===== config.mk =====
export PLATFORM = asap7
export DESIGN_NAME = coin_feeder
export DESIGN_NICKNAME = d
export VERILOG_FILES = /design/src/rtl/coin_feeder_pkg.sv /design/src/rtl/coin_fifo.sv /design/src/rtl/coin_feeder.sv
export SDC_FILE = /design/constraint.sdc
export NUM_CORES = 1
export LEC_CHECK = 0
export ABC_AREA = 0
export BUFFER_PORTS_ARGS = -buffer_cell BUFx4_ASAP7_75t_R
export CAP_MARGIN = 0
export CORE_MARGIN = 2
export CORE_UTILIZATION = 36
export CORNER = TC
export CTS_BUF_LIST = BUFx4_ASAP7_75t_R BUFx8_ASAP7_75t_R
export CTS_CLUSTER_DIAMETER = 50
export CTS_CLUSTER_SIZE = 25
export DETAILED_ROUTE_END_ITERATION = 16
export GPL_TIMING_DRIVEN = 1
export HOLD_SLACK_MARGIN = 15.0
export PLACE_DENSITY_LB_ADDON = 0.05
export SYNTH_ARGS = -nofsm -noshare
export SYNTH_HDL_FRONTEND = slang
export SYNTH_HIERARCHICAL = 1
export SYNTH_MINIMUM_KEEP_SIZE = 0
export SYNTH_SLANG_ARGS = --single-unit

===== constraint.sdc =====
# times in ps, capacitances in fF
create_clock -name clock -period 450 [get_ports clock]
set_input_delay 90 -clock clock [delete_from_list [all_inputs] [get_ports clock]]
set_output_delay 90 -clock clock [all_outputs]
set_load 5 [all_outputs]

===== src/rtl/coin_feeder_pkg.sv =====
// Shared definitions for the coin feeder: coin codes, coin values, FSM state encoding.
package coin_feeder_pkg;

  typedef enum logic [1:0] {
    CODE_NONE = 2'b00,
    CODE_100  = 2'b01,
    CODE_200  = 2'b10,
    CODE_500  = 2'b11
  } coin_code_t;

  localparam logic [3:0] VAL_100 = 4'd1;
  localparam logic [3:0] VAL_200 = 4'd2;
  localparam logic [3:0] VAL_500 = 4'd5;

  typedef enum logic [2:0] {
    ST_IDLE,
    ST_PULSE,
    ST_GAP,
    ST_WAIT_RESP,
    ST_SETTLE
  } state_t;

  function automatic logic [3:0] coin_value(input logic [1:0] code);
    logic [3:0] v;
    case (code)
      CODE_100: v = VAL_100;
      CODE_200: v = VAL_200;
      CODE_500: v = VAL_500;
      default:  v = 4'd0;
    endcase
    return v;
  endfunction

  function automatic logic [3:0] sat_add(input logic [3:0] a, input logic [3:0] b);
    logic [4:0] s;
    s = {1'b0, a} + {1'b0, b};
    return s[4] ? 4'hf : s[3:0];
  endfunction

endpackage


===== src/rtl/coin_fifo.sv =====
// Synchronous coin token FIFO (DEPTH x W bits) with full/empty flags.
module coin_fifo #(
  parameter int DEPTH = 4,
  parameter int W     = 2
) (
  input  logic         clock,
  input  logic         reset,
  input  logic         push,
  input  logic [W-1:0] wdata,
  input  logic         pop,
  output logic [W-1:0] rdata,
  output logic         full,
  output logic         empty
);

  localparam int AW = $clog2(DEPTH);
  localparam logic [AW:0] FULL_CNT = (AW+1)'(DEPTH);

  logic [W-1:0]  mem [DEPTH];
  logic [AW-1:0] wptr, rptr;
  logic [AW:0]   count;
  logic          do_push, do_pop;

  assign full    = (count == FULL_CNT);
  assign empty   = (count == '0);
  assign do_push = push && !full;
  assign do_pop  = pop && !empty;
  assign rdata   = mem[rptr];

  always_ff @(posedge clock) begin
    if (do_push) mem[wptr] <= wdata;
  end

  always_ff @(posedge clock) begin
    if (reset) begin
      wptr  <= '0;
      rptr  <= '0;
      count <= '0;
    end else begin
      if (do_push) wptr <= wptr + 1'b1;
      if (do_pop)  rptr <= rptr + 1'b1;
      case ({do_push, do_pop})
        2'b10:   count <= count + 1'b1;
        2'b01:   count <= count - 1'b1;
        default: ;
      endcase
    end
  end

endmodule


===== src/rtl/coin_feeder.sv =====
// Coin-side driver for the vending machine: queues coin tokens, pulses in100/in200/in500,
// tallies change and closes each purchase. Define CHANGE_AUDIT_EN to flag paid-change != PRICE.
//
// state     | meaning
// IDLE      | no coin in flight; pops the next queued token
// PULSE     | one coin line high for PULSE_CYCLES
// GAP       | all coin lines low for GAP_CYCLES
// WAIT_RESP | price reached, waiting for delivery (bounded by RESP_TIMEOUT)
// SETTLE    | delivered; change still counted for SETTLE_CYCLES
module coin_feeder
  import coin_feeder_pkg::*;
#(
  parameter int PRICE         = 3,
  parameter int FIFO_DEPTH    = 4,
  parameter int PULSE_CYCLES  = 1,
  parameter int GAP_CYCLES    = 1,
  parameter int SETTLE_CYCLES = 4,
  parameter int RESP_TIMEOUT  = 16
) (
  input  logic       clock,
  input  logic       reset,
  input  logic       coin_valid,
  input  logic [1:0] coin_code,
  output logic       coin_ready,
  output logic       in100,
  output logic       in200,
  output logic       in500,
  input  logic       out100,
  input  logic       out200,
  input  logic       delivery,
  output logic       busy,
  output logic [3:0] paid_total,
  output logic [3:0] change_total,
  output logic       txn_done,
  output logic       txn_error
);

  localparam int TW = 8;
  localparam logic [3:0] PRICE_V = 4'(PRICE);

  state_t        state, state_nxt;
  logic [1:0]    cur_code;
  logic [TW-1:0] phase_cnt, resp_cnt;
  logic          phase_tc, resp_tc;
  logic          deliv_seen, open_txn, timeout;
  logic          fifo_push, fifo_pop, fifo_full, fifo_empty;
  logic [1:0]    fifo_rdata;
  logic [3:0]    paid_inc;

  // Illegal code 00 is handshaken but never stored, so it can never pulse.
  assign coin_ready = !fifo_full;
  assign fifo_push  = coin_valid && !fifo_full && (coin_code != CODE_NONE);
  assign busy       = (state != ST_IDLE) || !fifo_empty;
  assign phase_tc   = (phase_cnt == '0);
  assign resp_tc    = (resp_cnt == '0);
  assign open_txn   = (state != ST_IDLE) || (paid_total != '0);
  assign paid_inc   = sat_add(paid_total, coin_value(fifo_rdata));

  coin_fifo #(.DEPTH(FIFO_DEPTH), .W(2)) u_fifo (
    .clock (clock),
    .reset (reset),
    .push  (fifo_push),
    .wdata (coin_code),
    .pop   (fifo_pop),
    .rdata (fifo_rdata),
    .full  (fifo_full),
    .empty (fifo_empty)
  );

  always_ff @(posedge clock) begin
    if (reset) state <= ST_IDLE;
    else       state <= state_nxt;
  end

  // GAP falls straight into the next PULSE when a coin is waiting, keeping pulses GAP_CYCLES apart.
  always_comb begin
    state_nxt = state;
    fifo_pop  = 1'b0;
    unique case (state)
      ST_IDLE: begin
        if (deliv_seen) state_nxt = ST_SETTLE;
        else if (!fifo_empty) begin
          fifo_pop  = 1'b1;
          state_nxt = ST_PULSE;
        end
      end
      ST_PULSE: if (phase_tc) state_nxt = ST_GAP;
      ST_GAP: begin
        if (phase_tc) begin
          if (deliv_seen || delivery)  state_nxt = ST_SETTLE;
          else if (paid_total >= PRICE_V) state_nxt = ST_WAIT_RESP;
          else if (!fifo_empty) begin
            fifo_pop  = 1'b1;
            state_nxt = ST_PULSE;
          end else state_nxt = ST_IDLE;
        end
      end
      ST_WAIT_RESP: begin
        if (resp_tc)       state_nxt = ST_IDLE;
        else if (delivery) state_nxt = ST_SETTLE;
      end
      ST_SETTLE: if (phase_tc) state_nxt = ST_IDLE;
      default: state_nxt = ST_IDLE;
    endcase
  end

  always_comb begin
    in100    = 1'b0;
    in200    = 1'b0;
    in500    = 1'b0;
    txn_done = 1'b0;
    timeout  = 1'b0;
    if (state == ST_PULSE) begin
      case (cur_code)
        CODE_100: in100 = 1'b1;
        CODE_200: in200 = 1'b1;
        CODE_500: in500 = 1'b1;
        default:  ;
      endcase
    end
    if (state == ST_WAIT_RESP && resp_tc) begin
      txn_done = 1'b1;
      timeout  = 1'b1;
    end
    if (state == ST_SETTLE && phase_tc) txn_done = 1'b1;
  end

`ifdef CHANGE_AUDIT_EN
  logic [4:0] net_paid;
  assign net_paid  = {1'b0, paid_total} - {1'b0, change_total};
  assign txn_error = txn_done && (timeout || (net_paid != 5'(PRICE)));
`else
  assign txn_error = txn_done && timeout;
`endif

  // The response timer starts when a pulse lifts paid_total to the price, not on WAIT_RESP entry.
  always_ff @(posedge clock) begin
    if (reset) begin
      phase_cnt    <= '0;
      resp_cnt     <= '0;
      cur_code     <= CODE_NONE;
      paid_total   <= '0;
      change_total <= '0;
      deliv_seen   <= 1'b0;
    end else begin
      if (state_nxt != state) begin
        case (state_nxt)
          ST_PULSE:  phase_cnt <= TW'(PULSE_CYCLES - 1);
          ST_GAP:    phase_cnt <= TW'(GAP_CYCLES - 1);
          ST_SETTLE: phase_cnt <= TW'(SETTLE_CYCLES - 1);
          default:   phase_cnt <= '0;
        endcase
      end else if (!phase_tc) phase_cnt <= phase_cnt - 1'b1;

      if (fifo_pop && paid_total < PRICE_V && paid_inc >= PRICE_V) resp_cnt <= TW'(RESP_TIMEOUT);
      else if (!resp_tc) resp_cnt <= resp_cnt - 1'b1;

      if (fifo_pop) cur_code <= fifo_rdata;

      if (txn_done) begin
        paid_total   <= '0;
        change_total <= '0;
        deliv_seen   <= 1'b0;
      end else begin
        if (fifo_pop) paid_total <= paid_inc;
        if (open_txn) change_total <= sat_add(change_total, {2'b00, out200, out100});
        if (state_nxt == ST_SETTLE) deliv_seen <= 1'b0;
        else if (delivery && open_txn && state != ST_WAIT_RESP && state != ST_SETTLE)
          deliv_seen <= 1'b1;
      end
    end
  end

endmodule

==> results of run 1 <==
state kept, by name (all words and copies together), names as in the netlist, 3 cells and up, named ones only:
signal,flops
paid_total,4
u_fifo/mem,8
resp_cnt,8
state,3
u_fifo/count,3
change_total,4
phase_cnt,8
power by group through the flow:
| stage | Combinational [mW] | Sequential (mW) | Clock [mW] |
|---|---|---|---|
| CTS | 0.305 | 0.208 | 0.0793 |
| detailed placement | 0.305 | 0.214 | 0 |
| global placement | 0.305 | 0.214 | 0 |
| floorplan | 0.271 | 0.208 | 0 |
| finish | 0.303 | 0.208 | 0.0773 |
| global route | 0.319 | 0.211 | 0.0834 |
cell families (layout without fill, tap and decap cells):
kind of cell | Yosys count | in the layout | share of synthesized area (%)
AND/OR/NAND/NOR | 118 | 118 | 29.54
AO/OA/AOI/OAI | 69 | 69 | 20.66
XOR/XNOR | 10 | 10 | 4.343
buffers and inverters | 52 | 76 | 7.590
flip-flops | 47 | 47 | 36.78
adder cells (fa/ha/maj) | 2 | 2 | 1.095
worst max-delay path by stage:
stage,from,endpoint,cells past startpoint
2_1_floorplan,flop,resp_cnt[0],12
3_3_place_gp,flop,resp_cnt[0],11
3_5_place_dp,flop,resp_cnt[7],11
4_1_cts,flop,resp_cnt[5],11
5_1_grt,flop,resp_cnt[5],11
6_report,flop,resp_cnt[2],11
critical path: cells and delay by family, from the launching register on:
family | cells | cell delay, ps
AOI/OAI and AO/OA | 4 | 123
and+or+nand+nor | 6 | 141
adders and majority gates | 1 | 70
DFF | 1 | 83
cells in the mapped netlist:
| cell type | number | area share, % |
|---|---|---|
| AOI22x1 | 1 | 0.39 |
| OA211x2 | 17 | 5.3 |
| NOR2x1 | 19 | 4.5 |
| AND3x1 | 30 | 7.0 |
| OA31x2 | 1 | 0.59 |
| AO21x1 | 20 | 4.7 |
| OR2x2 | 5 | 1.2 |
| NAND2x1 | 19 | 4.5 |
| OR3x1 | 13 | 3.1 |
| AO32x1 | 3 | 0.94 |
| AND5x1 | 1 | 0.31 |
| INVx3 | 1 | 0.20 |
| OR4x1 | 2 | 0.55 |
| OR2x4 | 1 | 0.31 |
| OR5x1 | 1 | 0.31 |
| AND3x2 | 1 | 0.27 |
| NOR3x1 | 1 | 0.43 |
| AOI221x1 | 2 | 1.1 |
| OAI21x1 | 3 | 0.94 |
| AND2x4 | 2 | 0.78 |
| DFFHQNx1 | 47 | 37 |
| XNOR2x2 | 7 | 3.0 |
| BUFx6f | 4 | 1.6 |
| OA33x2 | 1 | 0.39 |
| XOR2x1 | 1 | 0.47 |
| AOI211x1 | 2 | 0.94 |
| FAx1 | 2 | 1.1 |
| AOI21x1 | 4 | 1.3 |
| XOR2x2 | 2 | 0.86 |
| OR3x2 | 1 | 0.27 |
| BUFx2 | 4 | 0.78 |
| AND4x1 | 6 | 1.6 |
| AND5x2 | 1 | 0.78 |
| INVx1 | 43 | 5.0 |
| OA21x2 | 15 | 4.1 |
| AND2x2 | 14 | 3.3 |
| NAND2x2 | 1 | 0.39 |
through the flow:
step	hold slack (ps)	setup slack, ps
4_1_cts	53.76	28.58
2_1_floorplan	62.16	53.47
3_5_place_dp	65.25	29.33
6_report	56.03	27.45
5_1_grt	52.56	4.624
3_3_place_gp	66.43	35.23
final cells by class:
| class | count | area [um^2] | share of cell area, % |
|---|---|---|---|
| inverters | 44 | 1.954 | 4.661 |
| clock inverters | 1 | 0.08748 | 0.2087 |
| multi-input cells | 199 | 20.73 | 49.46 |
| flip-flops and latches | 47 | 13.71 | 32.70 |
| well taps | 74 | 2.158 | 5.148 |
| clock buffers | 7 | 0.8602 | 2.052 |
| repair buffers | 24 | 2.420 | 5.774 |
routing by layer:
metal / vias up / part of all wire, % / track usage (%)
M1: 1055 / - / -
M2: 1324 / 42 / 8.749
M3: 90 / 50 / 8.654
M4: 23 / 5.4 / 1.635
M5: 0 / 3.1 / 1.266
M6: 0 / 0 / 0
M7: - / 0 / 0
==> summary.txt, run 1 <==
Status: completed
Via count: 2492
Max-Slew Margin vs Limit: 71.48%
Core Footprint: 100.9 um^2
Ys Warns: 33
Cell leakage power: 37.12 nW
Int Pwr: 0.3624 mW
Endpoints failing hold: 0
Final core utilization: 41.55%
Crit Path Max Fanout: 8
Share of cells above drive strength 1: 31.68%
Unique masters post-synth: 37
Worst EP required: 505 ps
Final period util: 93.90%
Design Power: 0.5886 mW
Clock slew at reported path FFs: 28 ps
Fin crit period: 422.5 ps
Register bit total from synthesis: 47
ANT cells: 0
Sequential fraction of the synthesis area: 36.78%
Setup Skew: 4.956 ps
Wire length on M2: 278 um
Area Growth Syn to Fin: 12.48%
Final WL: 668 um
Layout fillers: 516
GP Congestion: 0.5459
Fin nets: 331
CTS HTree Levels: 2
Sw Pwr: 0.2261 mW
First-pass GRT wire length: 1.088 mm
Critical path class: flop to flop
Root Buffer: BUFx4
Die H: 14.17 um
Synth Instances: 298
Reg2Reg Depth: 11
Comb pwr share: 51.5%
Register share of total power: 35.4%
Routed len/inst: 1.687 um
Worst flop-to-flop path endpoint: resp_cnt[2]
Number of global-route vias before repair: 2402
Power per cell area: 14040 nW/um^2
Clock latency on the worst-skew pair: 59 ps
Worst Setup End Kind: flop
Commonest non-fill, non-tap cell in the layout: DFFHQNx1
Ports: 23
All-layer global routing usage: 4.188%
Fin cells: 396
Fmax: 2.367 GHz
CP cell instances: NAND2x1 > OA211x2 > AO21x1 > NAND2x1 > OA21x2 > NOR2x1 > FAx1 > AND3x1 > AOI211x1 > NOR2x1 > AND2x2
WHS Endpoint: state[1]
Chip width: 14.17 um
Iteration-0 DRC Markers: 63
IR drop worst, VDD: 3.921 mV
R2R Setup Slk: 27 ps
Synthesized Nets: 308
Die area: 200.9 um^2
Setup violators final: 0
Hold_sp: reset
Dpl cell area: 40.97 um^2
Hold Crit Class: primary input to flop
Post-Syn Area: 37.27 um^2
Starting Density: 36.94%
Max incr delay on CP: 83 ps
Hold path depth: 2
CTS tree: built
DR DRC count: 0
CTS max path bufs: 2
Post_cts resized: 0
Post-Syn Area per Cell: 0.1251 um^2
Input/output buffers: 22
Data arrival time of the critical path: 477 ps
Vias per cell: 6.293
Clock sink count: 47
Max-cap violations: 0
RSZ-0062 raised after global routing: false
Slowest stage cell, crit path: DFFHQNx1
M3 Routed Length: 332 um
Post-CTS Hold Buffers: 0
Fin area: 41.92 um^2
Crit start category: flop
Inst Count DP: 388
Setup_tns: 0 ps
Most frequent cells in the layout: 47 x DFFHQNx1, 43 x INVx1, 30 x AND3x1, 27 x BUFx4, 20 x AO21x1
Worst-Margin Slew: 91.27 ps
Clock share of power: 13.1%
HPWL after DPL: 518.9 um
First-pass iteration count of the detailed router: 4
Antenna Violating Nets Remaining: 0
Max Slew Vio Count: 0
Overflow after GRT: 0
Setup Fix Bufs, Post-CTS: 0
M4 wire length: 36 um
Switching Share: 38.42%
Largest net degree at the start of global routing: 15
CTS buffer count: 5
Rows: 37
Power figures use the tool's default switching activity.
==> inputs of run 2 (changes only) <==
--- a/config.mk
+++ b/config.mk
@@ -8,7 +8,6 @@
 export ABC_AREA = 0
 export BUFFER_PORTS_ARGS = -buffer_cell BUFx4_ASAP7_75t_R
 export CAP_MARGIN = 0
-export CORE_MARGIN = 2
 export CORE_UTILIZATION = 36
 export CORNER = TC
 export CTS_BUF_LIST = BUFx4_ASAP7_75t_R BUFx8_ASAP7_75t_R
==> run 2 against run 1 <==
Against the previous run:
- clock skew down 0.51 ps
- design area fell by 0.42%
- worst hold slack got worse by 0.27 ps
- final cell count unchanged
- fmax up 1.1%
- power down 1.6%
- non-clock buffer count did not move
- first-iteration DRC count is 46% lower
- core utilization fell by 0.17 points
- register-to-register slack better by 5 ps
- critical endpoint is now resp_cnt[0]
==> summary.txt, run 2 (synthesis gave the netlist of run 1 again) <==
Status: completed
Hold path depth: 2
Setup violators final: 0
Core Footprint: 100.9 um^2
Rows: 37
Power per cell area: 13880 nW/um^2
Clock latency on the worst-skew pair: 59 ps
Data arrival time of the critical path: 466 ps
Iteration-0 DRC Markers: 34
M3 Routed Length: 303 um
Antenna Violating Nets Remaining: 0
Setup Skew: 4.450 ps
Setup Fix Bufs, Post-CTS: 0
Max-Slew Margin vs Limit: 73.67%
Dpl cell area: 40.97 um^2
Largest regs: phase_cnt (8), resp_cnt (8), u_fifo/mem (8)
Chip width: 12.17 um
Endpoints failing hold: 0
Hold_sp: reset
Crit Path Max Fanout: 8
Uppermost layer routed: M5
Area Growth Syn to Fin: 12.01%
First-pass iteration count of the detailed router: 3
Post_cts resized: 0
Hold_ws: 55.76 ps
Max-cap violations: 0
R2R Setup Slk: 32 ps
Fin nets: 331
Post-CTS Hold Buffers: 0
DR DRC count: 0
Clock sink count: 47
Ports: 23
Final WL: 639 um
Fmax: 2.392 GHz
HPWL after DPL: 488.3 um
Worst EP required: 498 ps
CTS buffer count: 5
All-layer global routing usage: 5.393%
Critical path class: flop to flop
Overflow after GRT: 0
Fin area: 41.74 um^2
Routed len/inst: 1.614 um
Wire length on M2: 287 um
M4 wire length: 34 um
Die H: 12.17 um
Input/output buffers: 22
Setup_tns: 0 ps
Via count: 2435
Largest net degree at the start of global routing: 14
CTS HTree Levels: 2
Max Slew Vio Count: 0
GP Congestion: 0.5358
CTS tree: built
Starting Density: 36.94%
Worst-Margin Slew: 84.25 ps
Commonest non-fill, non-tap cell in the layout: DFFHQNx1
Root Buffer: BUFx4
Clock slew at reported path FFs: 27 ps
First-pass GRT wire length: 1.046 mm
Die area: 148.2 um^2
Reg2Reg Depth: 11
ANT cells: 0
Worst Setup End Kind: flop
RSZ-0062 raised after global routing: false
WHS Endpoint: state[1]
Vias per cell: 6.149
Worst flop-to-flop path endpoint: resp_cnt[0]
Number of global-route vias before repair: 2326
IR drop worst, VDD: 4.079 mV
Cell leakage power: 36.83 nW
Final period util: 92.89%
Fin crit period: 418.0 ps
Share of cells above drive strength 1: 31.68%
Hold Crit Class: primary input to flop
CTS max path bufs: 2
Design Power: 0.5793 mW
Most frequent cells in the layout: 47 x DFFHQNx1, 43 x INVx1, 30 x AND3x1, 29 x BUFx4, 20 x AO21x1
Crit start category: flop
[run 2: cell count changes in the layout (fill, tap and decap cells not counted)]
cell | previous run | this run
INVx4 | 1 | 0
BUFx4 | 27 | 29
INVx2 | 0 | 1
BUFx8 | 2 | 0
[run 2: worst max-delay path by stage]
stage,startpoint,endpoint,slack [ps],depth (start not counted)
6_report,flop,resp_cnt[0],32,11
5_1_grt,flop,resp_cnt[5],8,11
4_1_cts,flop,resp_cnt[5],27,11
3_5_place_dp,flop,resp_cnt[0],25,11
3_3_place_gp,flop,resp_cnt[0],32,11
2_1_floorplan,flop,resp_cnt[0],53,12
[run 2: metrics by stage]
step / util (%) / cells / worst slack (ps)
after floorplan: - / 298 / 53.47
after global placement: 40.61 / 388 / 31.90
after detailed placement: 40.61 / 388 / 25.32
after CTS: 41.38 / 396 / 27.37
after global routing: 41.38 / 396 / 7.979
final: 41.38 / 396 / 31.97
[run 2: metal layers]
metal	vias up	track usage, %
M1	1055	-
M2	1294	12.48
M3	72	10.75
M4	14	1.764
M5	0	1.354
M6	0	0
M7	-	0
[run 2: layout make-up]
type / count / area (um^2)
clock buffers: 7 / 0.7144
flip-flops and latches: 47 / 13.71
inverters: 44 / 1.954
clock inverters: 1 / 0.05832
multi-input cells: 199 / 20.73
repair buffers: 24 / 2.420
well taps: 74 / 2.158
fillers: 538 / 59.14
[run 2: worst max-delay path, stage by stage, from the launching register on]
cell and delay, ps:
DFFHQNx1 82, NAND2x1 14, OA211x2 37, AO21x1 38
NAND2x1 24, OA21x2 28, NOR2x1 14, FAx1 51
AND3x1 31, AOI211x1 23, NOR2x1 34, AND3x1 30
[run 2: power breakdown]
part,switching [mW],leakage (nW),total [mW],internal (mW)
Clock,0.0390,0.887,0.0677,0.0286
Combinational,0.155,25.4,0.304,0.149
Sequential,0.0301,10.5,0.208,0.178
Total,0.224,36.8,0.579,0.355
